[config.mk]
export PLATFORM = ihp-sg13g2
export DESIGN_NAME = seg7_scan_counter
export DESIGN_NICKNAME = d
export VERILOG_FILES = /design/src/rtl/seg7_pkg.sv /design/src/rtl/seg7_tick_gen.sv /design/src/rtl/seg7_scan_counter.sv
export SDC_FILE = /design/constraint.sdc
export NUM_CORES = 1
export LEC_CHECK = 0
export ABC_AREA = 1
export BUFFER_PORTS_ARGS = -buffer_cell sg13g2_buf_2
export CAP_MARGIN = 20
export CORE_MARGIN = 20
export CORE_UTILIZATION = 40
export CTS_CLUSTER_SIZE = 4
export DETAILED_ROUTE_END_ITERATION = 6
export PLACE_DENSITY_LB_ADDON = 0.25
export SYNTH_ARGS = -nofsm -noshare
export SYNTH_HDL_FRONTEND = slang
export SYNTH_SLANG_ARGS = --single-unit
[constraint.sdc]
create_clock -name clk_i -period 4.3 [get_ports clk_i]
set_input_delay 0.645 -clock clk_i [delete_from_list [all_inputs] [get_ports clk_i]]
set_output_delay 0.645 -clock clk_i [all_outputs]
set_load 0.05 [all_outputs]
[src/rtl/seg7_pkg.sv]
// Shared seven-segment definitions for the board display path.
// Glyphs are active-high in {g,f,e,d,c,b,a} order; each display block applies
// its own pin polarity on top of these.
package seg7_pkg;

    localparam logic [6:0] SEG_0   = 7'h3F;
    localparam logic [6:0] SEG_1   = 7'h06;
    localparam logic [6:0] SEG_2   = 7'h5B;
    localparam logic [6:0] SEG_3   = 7'h4F;
    localparam logic [6:0] SEG_4   = 7'h66;
    localparam logic [6:0] SEG_5   = 7'h6D;
    localparam logic [6:0] SEG_6   = 7'h7D;
    localparam logic [6:0] SEG_7   = 7'h07;
    localparam logic [6:0] SEG_8   = 7'h7F;
    localparam logic [6:0] SEG_9   = 7'h6F;
    localparam logic [6:0] SEG_A   = 7'h77;
    localparam logic [6:0] SEG_B   = 7'h7C;
    localparam logic [6:0] SEG_C   = 7'h39;
    localparam logic [6:0] SEG_D   = 7'h5E;
    localparam logic [6:0] SEG_E   = 7'h79;
    localparam logic [6:0] SEG_F   = 7'h71;
    localparam logic [6:0] SEG_OFF = 7'h00;

    // Map one hex nibble to its active-high glyph.
    function automatic logic [6:0] hexToGlyph(input logic [3:0] nib);
        logic [6:0] glyph;
        case (nib)
            4'h0: glyph = SEG_0;
            4'h1: glyph = SEG_1;
            4'h2: glyph = SEG_2;
            4'h3: glyph = SEG_3;
            4'h4: glyph = SEG_4;
            4'h5: glyph = SEG_5;
            4'h6: glyph = SEG_6;
            4'h7: glyph = SEG_7;
            4'h8: glyph = SEG_8;
            4'h9: glyph = SEG_9;
            4'hA: glyph = SEG_A;
            4'hB: glyph = SEG_B;
            4'hC: glyph = SEG_C;
            4'hD: glyph = SEG_D;
            4'hE: glyph = SEG_E;
            default: glyph = SEG_F;
        endcase
        return glyph;
    endfunction

endpackage

[src/rtl/seg7_tick_gen.sv]
// Free-running prescaler: counts 0..DIV and raises tick_o for the single
// cycle in which the counter sits on its terminal value.
module seg7_tick_gen #(
    parameter int DIV = 9
) (
    input  logic clk_i,
    input  logic rst_i,
    output logic tick_o
);

    localparam int W = (DIV > 0) ? $clog2(DIV + 1) : 1;
    localparam logic [W-1:0] LAST = W'(DIV);

    logic [W-1:0] cnt_q;
    logic [W-1:0] cnt_d;

    // Next prescaler value: roll back to zero after the terminal count.
    always_comb begin
        cnt_d = (cnt_q == LAST) ? '0 : cnt_q + 1'b1;
    end

    // Prescaler register, cleared by the synchronous reset.
    always_ff @(posedge clk_i) begin
        if (rst_i) begin
            cnt_q <= '0;
        end else begin
            cnt_q <= cnt_d;
        end
    end

    assign tick_o = (cnt_q == LAST);

endmodule

[src/rtl/seg7_scan_counter.sv]
// N-digit hex/BCD up/down display counter with built-in count and scan
// prescalers, parallel load, leading-zero blanking and pin polarity control.
module seg7_scan_counter
    import seg7_pkg::*;
#(
    parameter int NUM_DIGITS     = 4,
    parameter int SCAN_DIV       = 249999,
    parameter int COUNT_DIV      = 999999,
    parameter int BCD            = 0,
    parameter int SEG_ACTIVE_LOW = 1,
    parameter int AN_ACTIVE_LOW  = 1
) (
    input  logic                    clk_i,
    input  logic                    rst_i,
    input  logic                    en_i,
    input  logic                    up_i,
    input  logic                    load_i,
    input  logic [4*NUM_DIGITS-1:0] load_val_i,
    input  logic                    blank_lz_i,
    output logic [4*NUM_DIGITS-1:0] count_o,
    output logic                    wrap_o,
    output logic [6:0]              seg_o,
    output logic [NUM_DIGITS-1:0]   an_o
);

    localparam int CW = 4 * NUM_DIGITS;
    localparam int IW = (NUM_DIGITS > 1) ? $clog2(NUM_DIGITS) : 1;
    localparam logic [3:0]            DIGIT_MAX = (BCD != 0) ? 4'd9 : 4'd15;
    localparam logic [IW-1:0]         LAST_IDX  = IW'(NUM_DIGITS - 1);
    localparam logic [6:0]            SEG_DARK  = (SEG_ACTIVE_LOW != 0) ? ~SEG_OFF : SEG_OFF;
    localparam logic [NUM_DIGITS-1:0] AN_NONE   = (AN_ACTIVE_LOW != 0) ? '1 : '0;

    logic                  countTick;
    logic                  scanTick;
    logic [CW-1:0]         loadSat;
    logic [CW-1:0]         stepped;
    logic                  stepCarry;
    logic [3:0]            nib;
    logic [CW-1:0]         count_q, count_d;
    logic                  wrap_q, wrap_d;
    logic [IW-1:0]         idx_q, idx_d;
    logic [NUM_DIGITS-1:0] zeroAbove;
    logic                  allZero;
    logic [3:0]            curNib;
    logic                  blankNow;
    logic [6:0]            glyph;
    logic [NUM_DIGITS-1:0] oneHot;
    logic [6:0]            seg_q, seg_d;
    logic [NUM_DIGITS-1:0] an_q, an_d;

    seg7_tick_gen #(.DIV(COUNT_DIV)) countPrescaler (
        .clk_i  (clk_i),
        .rst_i  (rst_i),
        .tick_o (countTick)
    );

    seg7_tick_gen #(.DIV(SCAN_DIV)) scanPrescaler (
        .clk_i  (clk_i),
        .rst_i  (rst_i),
        .tick_o (scanTick)
    );

    // In decimal mode a loaded nibble above 9 is clamped so the display never shows A-F.
    always_comb begin
        loadSat = load_val_i;
        if (BCD != 0) begin
            for (int i = 0; i < NUM_DIGITS; i++) begin
                if (load_val_i[4*i +: 4] > 4'd9) begin
                    loadSat[4*i +: 4] = 4'd9;
                end
            end
        end
    end

    // Ripple one step through the digits; a carry/borrow out of the top digit marks a wrap.
    always_comb begin
        stepped   = count_q;
        stepCarry = 1'b1;
        nib       = 4'd0;
        for (int i = 0; i < NUM_DIGITS; i++) begin
            nib = count_q[4*i +: 4];
            if (stepCarry) begin
                if (up_i ? (nib == DIGIT_MAX) : (nib == 4'd0)) begin
                    stepped[4*i +: 4] = up_i ? 4'd0 : DIGIT_MAX;
                end else begin
                    stepped[4*i +: 4] = up_i ? nib + 4'd1 : nib - 4'd1;
                    stepCarry         = 1'b0;
                end
            end
        end
    end

    // Load wins over a coincident tick; wrap is only flagged by a real step.
    always_comb begin
        count_d = count_q;
        wrap_d  = 1'b0;
        if (load_i) begin
            count_d = loadSat;
        end else if (countTick && en_i) begin
            count_d = stepped;
            wrap_d  = stepCarry;
        end
    end

    // Counter value and its wrap flag move together so wrap marks the wrapped value.
    always_ff @(posedge clk_i) begin
        if (rst_i) begin
            count_q <= '0;
            wrap_q  <= 1'b0;
        end else begin
            count_q <= count_d;
            wrap_q  <= wrap_d;
        end
    end

    // Scan index advances once per slot and wraps after the leftmost digit.
    always_comb begin
        idx_d = idx_q;
        if (scanTick) begin
            idx_d = (idx_q == LAST_IDX) ? '0 : idx_q + 1'b1;
        end
    end

    // Build segment and anode patterns from one snapshot of index and count.
    always_comb begin
        zeroAbove = '0;
        allZero   = 1'b1;
        for (int i = NUM_DIGITS - 1; i >= 0; i--) begin
            allZero      = allZero & (count_q[4*i +: 4] == 4'd0);
            zeroAbove[i] = allZero;
        end
        curNib   = count_q[4*idx_q +: 4];
        blankNow = blank_lz_i && (idx_q != '0) && zeroAbove[idx_q];
        glyph    = blankNow ? SEG_OFF : hexToGlyph(curNib);
        seg_d    = (SEG_ACTIVE_LOW != 0) ? ~glyph : glyph;
        oneHot   = '0;
        oneHot[idx_q] = 1'b1;
        an_d     = (AN_ACTIVE_LOW != 0) ? ~oneHot : oneHot;
    end

    // Scan index and pin registers; seg and an always update on the same edge.
    always_ff @(posedge clk_i) begin
        if (rst_i) begin
            idx_q <= '0;
            seg_q <= SEG_DARK;
            an_q  <= AN_NONE;
        end else begin
            idx_q <= idx_d;
            seg_q <= seg_d;
            an_q  <= an_d;
        end
    end

    assign count_o = count_q;
    assign wrap_o  = wrap_q;
    assign seg_o   = seg_q;
    assign an_o    = an_q;

endmodule

## After elaboration in Yosys (flattened, before gate mapping)

Memories as Yosys holds them, arrays and structs flattened.
Cells that the tools add are included.

- Bits in latches: 0
- Bits of input ports: 22
- Memories: 1
- Register bits after elaboration: 68
- Output and inout bits: 28
- ROM bits: 112
- Memory bits (writable): 0

- Multiply operators: 0
- Equal/unequal tests: 7
- Add/subtract/negate cells: 11
- Magnitude comparators: 2
- Shift operators: 1
- Muxes and demuxes: 30
- Bitwise gates (word level): 7
- Div/mod/pow operators: 0
- Reductions and logical operators: 19

Memories:

| memory | depth | width | read ports | clocked after memory_dff | write ports | line | RTL |
|---|---|---|---|---|---|---|---|
| (name not given) | 16 | 7 | 1 | 0 | 0 | seg7_pkg.sv:27 | `case (nib)` |

Operators with widths:

| cell | number |
|---|---|
| two-way mux 4 bit | 12 |
| two-way mux 16 bit | 2 |
| adder 20 x 1 -> 20 bit (second input constant) | 1 |
| == test 20 bit (second input constant) | 1 |
| adder 18 x 1 -> 18 bit (second input constant) | 1 |
| == test 18 bit (second input constant) | 1 |
| adder 4 x 1 -> 4 bit (second input constant) | 4 |
| == test 4 bit (second input constant) | 4 |
| logical NOT 4 bit | 4 |
| indexed part select 16 x 5 -> 4 bit | 1 |
| subtractor 4 x 1 -> 4 bit (second input constant) | 4 |
| two-way mux 1 bit | 12 |
| nonzero test 2 bit | 5 |
| two-way mux 7 bit | 1 |
| NOT 7 bit | 1 |
| AND reduction 2 bit | 3 |
| logical AND 1 bit | 4 |
| NOT 4 bit | 1 |
| OR reduction 2 bit | 2 |
| OR reduction 4 bit | 1 |
| AND 1 bit | 3 |
| less-than comparator 2 x 3 -> 1 bit (second input constant) | 1 |
| adder 2 x 1 -> 2 bit (second input constant) | 1 |
| binary-select mux 1 bit (select 2 bit) | 1 |
| other kinds (5) | 6 |

## Depth between registers and ports, before layout

Gate-level depths: netlist (run 1).

- Word-level depth: 9
- Depth in mapped cells: 16
- Gate-level depth less buffers: 16

## Modules after synthesis

Synthesis (run 1) repeated with hierarchy kept, for this count alone.

- Cell total of the unflattened synthesis: 521
- Area, all modules: 7088.6 um^2

Modules (own cells, without submodules):

| module | times used | area an instance (um^2) | cells an instance | sequential area each (um^2) |
|---|---|---|---|---|
| seg7_scan_counter | 1 | 3857.2 | 314 | 1469.7 |
| seg7_tick_gen (countPrescaler) | 1 | 1694.6 | 107 | 979.8 |
| seg7_tick_gen (scanPrescaler) | 1 | 1536.8 | 100 | 881.8 |

## Worst setup path after synthesis (run 1)

No wires, ideal clock.

- Kind: input to register
- Start: in up_i
- End: reg count_q[14] (netlist: count_o[14])
- Slack: 2482 ps
- Data arrival time: 1691 ps
- Cell stages on the path: 11
- Path through: buf_2 -> inv_1 -> nand2_1 -> nor2_1 -> inv_1 -> o21ai_1 -> nand2_1 -> nor3_2 -> nand2_2 -> o21ai_1 -> a21oi_1

- Cells in the longest elaborated chain, start to end: 6

RTL lines:

| what | line | RTL |
|---|---|---|
| from (decl) | seg7_scan_counter.sv:16 | `input logic up_i,` |
| two-way mux 1 bit (2 in series) | seg7_scan_counter.sv:83 | `if (up_i ? (nib == DIGIT_MAX) : (nib == 4'd0)) begin` |
| two-way mux 1 bit (2 in series) | seg7_scan_counter.sv:82 | `if (stepCarry) begin` |
| nonzero test 2 bit (no line) | - |  |
| AND reduction 2 bit (no line) | - |  |
| to (signal assigned) | seg7_scan_counter.sv:111 | `count_q <= count_d;` |
| to (decl) | seg7_scan_counter.sv:39 | `logic [CW-1:0] count_q, count_d;` |

Several ways; a longest one is shown, not always the timed one. The select of a mux whose other input is x is not followed.
A chain may end at the register's enable or synchronous reset.

## Final worst setup path (run 1)

- Start: reg countPrescaler.cnt_q[0]
- End: reg countPrescaler.cnt_q[17]

- Cells in the longest elaborated chain, start to end: 2

RTL lines:

| what | line | RTL |
|---|---|---|
| from (decl) | seg7_tick_gen.sv:14 | `logic [W-1:0] cnt_q;` |
| from (signal assigned) | seg7_tick_gen.sv:27 | `cnt_q <= cnt_d;` |
| branches (longest 2 deep; another with adder 20 x 1 -> 20 bit) | - |  |

Several ways; the timed one is not identified.

==> reports/qor.tcl, run 1 <==
set qor(groute.usage.overall_pct) 5.95
set qor(flow.area_growth_from_synthesis_pct) 21.1
set qor(drv_fanout) 1
set qor(timing.critical_path.arrival_ns) 1.91
set qor(multi_input_area_mm2) 0.00290
set qor(filler_cell_count) 968
set qor(tritoncts) {built}
set qor(largest_fanout_on_the_critical_path) 5
set qor(cts.repair.resized) 0
set qor(worst_ep_required_time_ns) 4.51
set qor(cts_setup_buffers) 0
set qor(critPathCapture) {countPrescaler.cnt_q[17]}
set qor(ff_latch_area_mm2) 0.00333
set qor(ff2ff_path_depth) 10
set qor(clock_sink_count) 68
set qor(n_antenna_cell) 0
set qor(critPathLaunchType) {flop}
set qor(syn-cell-area_mm2) 0.00668
set qor(drv.max_cap_violation_count) 0
set qor(failing_checks) {max-fanout violations}
set qor(report.final.setup_viol) 0
set qor(clock-root-buffer) {sg13g2_buf_4}
set qor(grt_pass1_vias) 3361
set qor(skew_ns) 0.00445
set qor(initialDrtViolationCount) 133
set qor(worst_ir_drop_vdd_mv) 1.27
set qor(route.final.wire_length_um) 11900
set qor(hold_viol) 0
set qor(wire_per_inst_um) 19.3
set qor(path_clk_slew_ns) 0.03
set qor(drive_gt1_share_pct) 14.5
set qor(r2r-end) {countPrescaler.cnt_q[17]}
set qor(synthDistinctLibCells) 30
set qor(ctsHoldBuffers) 0
set qor(h-tree-depth) 4
set qor(r2r_slack_ns) 2.60
set qor(crit_start) {countPrescaler.cnt_q[0]}
set qor(run_status) {finished with violations}
set qor(worst_skew_pair.late_latency_ns) 0.33
set qor(critical_path.reg2reg.startpoint) {countPrescaler.cnt_q[0]}
set qor(grt_antenna_before_repair) 0
set qor(synth_cells) 466
set qor(rsz0062_at_grt) {no}
set qor(slew_headroom_pct) 89.3
set qor(top_level_ports) 50
set qor(routed-via-count) 3312
set qor(tap_cells) 0
set qor(io_buffers) 49
set qor(floorplan.die.height_um) 169
set qor(critPathCaptureType) {flop}
set qor(area_after_dpl_mm2) 0.00763
set qor(largest_net_degree_at_the_start_of_global_routing) 17
set qor(place.gp.congestion) 0.503
set qor(final.min_clock_period_ns) 1.70
set qor(floorplan.die_area_mm2) 0.0286
set qor(fmax_mhz) 589
set qor(leakage_uw) 0.525
set qor(postSynthRegisterBits) 68
set qor(design.core.area_mm2) 0.0160
set qor(place.detailed.hpwl_um) 9410
set qor(drc_errors) 0
set qor(design.final.nets) 626
set qor(power-per-cell-area_mw_per_mm2) 184
set qor(syn_area_per_cell_um2) 14.3
set qor(worstMarginPinSlew_ns) 0.268
set qor(share_of_the_clock_period_used_by_the_worst_path_after_layout_pct) 39.5
set qor(drt.antenna.violating_nets) 0
set qor(totalNegativeSetupSlack_ns) 0
set qor(floorplan.rows) 33
set qor(ys.warnings.count) 1
set qor(globalRoute.totalOverflow) 0
set qor(cts-root-to-sink-buffers) 2
set qor(synth_seq_area_share_pct) 49.9
set qor(report.final.slew_viol_count) 0
set qor(grt_pass1_wl_um) 19600
set qor(final_design_area_no_fill_mm2) 0.00808
set qor(floorplan.initialDensity_pct) 41.6
set qor(die_wd_um) 169
set qor(mostFrequentLayoutCells) {76 x sg13g2_nor2_1, 76 x sg13g2_inv_1, 68 x sg13g2_dfrbpq_1, 68 x sg13g2_tiehi, 55 x sg13g2_nand2_1}
set qor(cts_inserted_buffers) 17
set qor(dr.pass1.iters) 4
set qor(holdCritPathClass) {flop to flop}
set qor(crit_type) {flop to flop}
set qor(viasPerCell) 5.39
metrics by stage:
stage	total power, uW	setup WS (ns)	hold slack, ns	utilization (%)	cells
global placement	1020	2.43	0.269	47.5	585
finish	1480	2.60	0.288	50.4	614
floorplan	983	2.48	0.258	-	533
detailed placement	1020	2.37	0.281	47.5	585
CTS	1500	2.57	0.290	50.4	614
global route	1540	2.33	0.310	50.4	614
flip-flops by register name, summed over array words and instances, names as in the netlist:
signal                count
countPrescaler.cnt_q     20
scanPrescaler.cnt_q      18
count_o                  16
seg_o                     7
an_o                      4
idx_q                     2
wrap_o                    1
logic make-up (layout without fill, tap and decap cells):
group | after synthesis | count (layout) | share of synthesized area (%)
AOI/OAI and AO/OA | 84 | 84 | 11.9
xor gates and xnor gates | 12 | 12 | 2.61
buffers and inverters | 76 | 157 | 6.55
DFF | 68 | 68 | 49.9
other | 1 | 68 | 0.109
and+or+nand+nor | 225 | 225 | 28.9
synth_stat cells:
cell / number / area (um^2)
sg13g2_nor2_2: 3 / 32.7
sg13g2_inv_1: 64 / 348
sg13g2_nand2_1: 55 / 399
sg13g2_nor2b_2: 5 / 63.5
sg13g2_a21o_1: 2 / 25.4
sg13g2_nor3_1: 38 / 345
sg13g2_a21oi_1: 36 / 327
sg13g2_tiehi: 1 / 7.26
sg13g2_nand2b_1: 3 / 27.2
sg13g2_buf_1: 10 / 72.6
sg13g2_nand4_1: 7 / 76.2
sg13g2_and2_1: 2 / 18.1
sg13g2_nor3_2: 6 / 98.0
sg13g2_nor2_1: 76 / 552
sg13g2_xor2_1: 3 / 43.5
sg13g2_nor2b_1: 2 / 18.1
sg13g2_nand3_1: 10 / 90.7
sg13g2_and3_1: 4 / 50.8
sg13g2_o21ai_1: 35 / 318
sg13g2_a221oi_1: 1 / 14.5
sg13g2_a22oi_1: 9 / 97.6
sg13g2_nor4_1: 6 / 65.3
sg13g2_dfrbpq_1: 68 / 3330
sg13g2_a21oi_2: 1 / 14.5
sg13g2_nand3b_1: 1 / 12.7
sg13g2_xnor2_1: 9 / 131
sg13g2_nand2_2: 6 / 65.3
sg13g2_inv_2: 1 / 7.26
sg13g2_buf_2: 1 / 9.07
sg13g2_nand2b_2: 1 / 14.5
critical path, cell delays in order, from the launching register on:
cell	delay, ns
sg13g2_dfrbpq_1	0.21
sg13g2_nand3_1	0.14
sg13g2_nor3_2	0.14
sg13g2_nand4_1	0.22
sg13g2_nor3_2	0.16
sg13g2_nand4_1	0.22
sg13g2_nor3_2	0.20
sg13g2_nand2_2	0.10
sg13g2_nor2b_2	0.09
sg13g2_nor2_2	0.05
sg13g2_nor2_2	0.05
cell type report:
type	count	share of cell area, %
Sequential cell	68	41.2
Timing Repair Buffer	63	6.76
Inverter	65	4.40
Clock buffer	17	4.85
Clock inverter	12	0.808
Multi-Input combinational cell	321	35.9
Tie cell	68	6.11
worst min path at each step:
stage	startpoint	endpoint	slack, ns	cells past startpoint
3_3_place_gp	scanPrescaler.cnt_q[0]	scanPrescaler.cnt_q[0]	0.27	1
5_1_grt	scanPrescaler.cnt_q[0]	scanPrescaler.cnt_q[0]	0.31	1
4_1_cts	scanPrescaler.cnt_q[0]	scanPrescaler.cnt_q[0]	0.29	1
2_1_floorplan	scanPrescaler.cnt_q[0]	scanPrescaler.cnt_q[0]	0.26	1
6_report	scanPrescaler.cnt_q[0]	scanPrescaler.cnt_q[0]	0.29	1
3_5_place_dp	scanPrescaler.cnt_q[0]	scanPrescaler.cnt_q[0]	0.28	1
report_power, final:
group          switching (uW)  internal (uW)
sequential               14.4            871
clock                     180            288
combinational            88.7           41.3
total                     283           1200
per-layer routing:
| metal | track usage (%) | wire (um) |
|---|---|---|
| Metal5 | 0 | 5 |
| Metal4 | 0.0960 | 319 |
| Metal3 | 9.42 | 5300 |
| Metal2 | 14.9 | 6230 |
Note: power is estimated with default switching activity, not from simulation.
==> inputs of run 2 (changes only) <==
Clock period 4.3 ns to 1.4 ns, I/O delays scaled along.
==> run 2 against run 1 <==
  * The run ends with max-fanout violations, negative setup slack unresolved
  * Critical path depth fell by 1
  * Clock-buffer cell count grew 3
  * Cell count up 14%
  * Cell area increased by 10%
  * Critical endpoint is now countPrescaler.cnt_q[19]
  * Wire length grew 11%
  * Clock skew rose by 0.013 ns
  * Combinational power increased to 3.4 times the previous value
  * Largest power group unchanged
==> reports/qor.tcl, run 2 (same netlist as run 1, synthesis figures left out) <==
set qor(die_wd_um) 169
set qor(grt_pass1_vias) 3479
set qor(tap_cells) 0
set qor(floorplan.rows) 33
set qor(report.final.setup_viol) 15
set qor(grt_pass1_wl_um) 20600
set qor(detail_route.wirelength.metal2_um) 7260
set qor(timing.critical_path.arrival_ns) 1.66
set qor(leakage_uw) 0.483
set qor(ff_latch_area_mm2) 0.00334
set qor(groute.usage.overall_pct) 6.22
set qor(critical_path.reg2reg.startpoint) {countPrescaler.cnt_q[2]}
set qor(worstPathCellList) {nand3_1 -> nor3_2 -> nand4_1 -> nor3_2 -> nand4_1 -> nor3_2 -> nand3_1 -> nand2_1 -> a21oi_1}
set qor(rsz0062_at_grt) {yes}
set qor(design.core.area_mm2) 0.0160
set qor(skew_ns) 0.0173
set qor(tritoncts) {built}
set qor(globalRoute.totalOverflow) 0
set qor(run_status) {finished with violations}
set qor(routed-wl-metal3_um) 5690
set qor(mostFrequentLayoutCells) {84 x sg13g2_buf_1, 72 x sg13g2_inv_1, 68 x sg13g2_tiehi, 64 x sg13g2_dfrbpq_1, 63 x sg13g2_nor2_1}
set qor(final.min_clock_period_ns) 1.45
set qor(worst_ep_required_time_ns) 1.61
set qor(clock_sink_count) 68
set qor(cts-root-to-sink-buffers) 2
set qor(slew_headroom_pct) 89.1
set qor(worst_skew_pair.late_latency_ns) 0.34
set qor(hold_viol) 0
set qor(worstMarginPinSlew_ns) 0.274
set qor(cp_common_cell) {sg13g2_nor3_2}
set qor(critPathCaptureType) {flop}
set qor(filler_cell_count) 936
set qor(cts_inserted_buffers) 17
set qor(share_of_the_clock_period_used_by_the_worst_path_after_layout_pct) 104
set qor(dr.pass1.iters) 4
set qor(floorplan.die.height_um) 169
set qor(worst_hold_startpoint) {load_val_i[8]}
set qor(path_clk_slew_ns) 0.03
set qor(viasPerCell) 5.18
set qor(drc_errors) 0
set qor(wire_per_inst_um) 18.9
set qor(floorplan.initialDensity_pct) 41.6
set qor(largest_net_degree_at_the_start_of_global_routing) 17
set qor(route.top_layer_used) {Metal4}
set qor(flow.area_growth_from_synthesis_pct) 33.6
set qor(design.final.nets) 706
set qor(layout.cells.most_common) {sg13g2_buf_1}
set qor(power-per-cell-area_mw_per_mm2) 522
set qor(critPathLaunchType) {flop}
set qor(report.final.slew_viol_count) 0
set qor(area_after_dpl_mm2) 0.00790
set qor(drt.antenna.violating_nets) 0
set qor(io_buffers) 49
set qor(metal4RoutedLength_um) 253
set qor(worst_ir_drop_vdd_mv) 17.5
set qor(clock-root-buffer) {sg13g2_buf_4}
set qor(drive_gt1_share_pct) 21.2
set qor(drv.max_cap_violation_count) 0
set qor(critical-path-slowest-cell) {sg13g2_dfrbpq_1}
set qor(multi_input_area_mm2) 0.00307
set qor(place.detailed.hpwl_um) 9570
set qor(routed-via-count) 3610
set qor(floorplan.die_area_mm2) 0.0286
set qor(crit_type) {flop to flop}
set qor(failing_checks) {max-fanout violations, negative setup slack}
set qor(power_uw) 4660
set qor(h-tree-depth) 4
set qor(final_design_area_no_fill_mm2) 0.00892
set qor(crit_start) {countPrescaler.cnt_q[2]}
set qor(drv_fanout) 1
set qor(final.setup.worst_slack_ns) -0.0528
set qor(largest_register_ffs) 20
set qor(delay_of_the_slowest_cell_on_the_worst_path_ns) 0.18
set qor(max_flop_register) {countPrescaler.cnt_q}
set qor(top_level_ports) 50
set qor(holdCritPathClass) {primary input to flop}
set qor(place.gp.congestion) 0.506
set qor(route.final.wire_length_um) 13200
set qor(grt_antenna_before_repair) 0
set qor(n_antenna_cell) 0
set qor(initialDrtViolationCount) 160
set qor(fmax_mhz) 688
set qor(largest_fanout_on_the_critical_path) 4
[run 2: path summary, 6_finish.rpt]
| check | endpoint | depth (start not counted) | slack (ns) |
|---|---|---|---|
| hold reg to reg | scanPrescaler.cnt_q[17] | 2 | 0.31 |
| setup / recovery | countPrescaler.cnt_q[19] | 9 | -0.05 |
| setup reg to reg | countPrescaler.cnt_q[19] | 9 | -0.05 |
| hold / removal | count_o[8] | 3 | 0.08 |
[run 2: power breakdown]
group,switching (uW),internal [uW]
sequential,40.7,2680
combinational,295,152
clock,579,911
total,914,3740
[run 2: repair_timing]
item	in CTS	in global routing
pin swaps	6	21
gates resized for setup	3	48
setup endpoints to repair	9	41
setup buffers	14	41
hold buffers	0	0
[run 2: layout make-up]
cell class              count  share of cell area [%]
flip-flops and latches     68                    37.4
multi-input cells         321                    34.4
repair buffers            143                    13.1
tie cells                  68                    5.54
clock buffers              20                    4.64
inverters                  65                    4.11
clock inverters            12                   0.733
[run 2: per-stage QoR]
| step | setup WS (ns) | hold slack [ns] | std cells | setup TNS, ns | util, % |
|---|---|---|---|---|---|
| after floorplan | -0.0451 | 0.247 | 533 | -0.150 | - |
| after global placement | -0.0156 | 0.287 | 620 | -0.0340 | 49.2 |
| after detailed placement | -0.0362 | 0.298 | 620 | -0.159 | 49.2 |
| after CTS | -0.0184 | 0.0639 | 666 | -0.0518 | 52.9 |
| after global routing | -0.218 | 0.0609 | 697 | -2.91 | 55.6 |
| final | -0.0528 | 0.0841 | 697 | -0.333 | 55.6 |
[run 2: per-layer routing]
metal / track usage, % / up-vias
Metal5: 0 / -
Metal2: 15.5 / 1582
Metal3: 9.98 / 64
Metal1: - / 1964
Metal4: 0 / 0
[run 2: worst max-delay path, delay by kind of cell, from the launching register on]
| kind | cells | cell delay [ns] |
|---|---|---|
| flops | 1 | 0.18 |
| simple gates | 8 | 1.09 |
| compound gates | 1 | 0.07 |
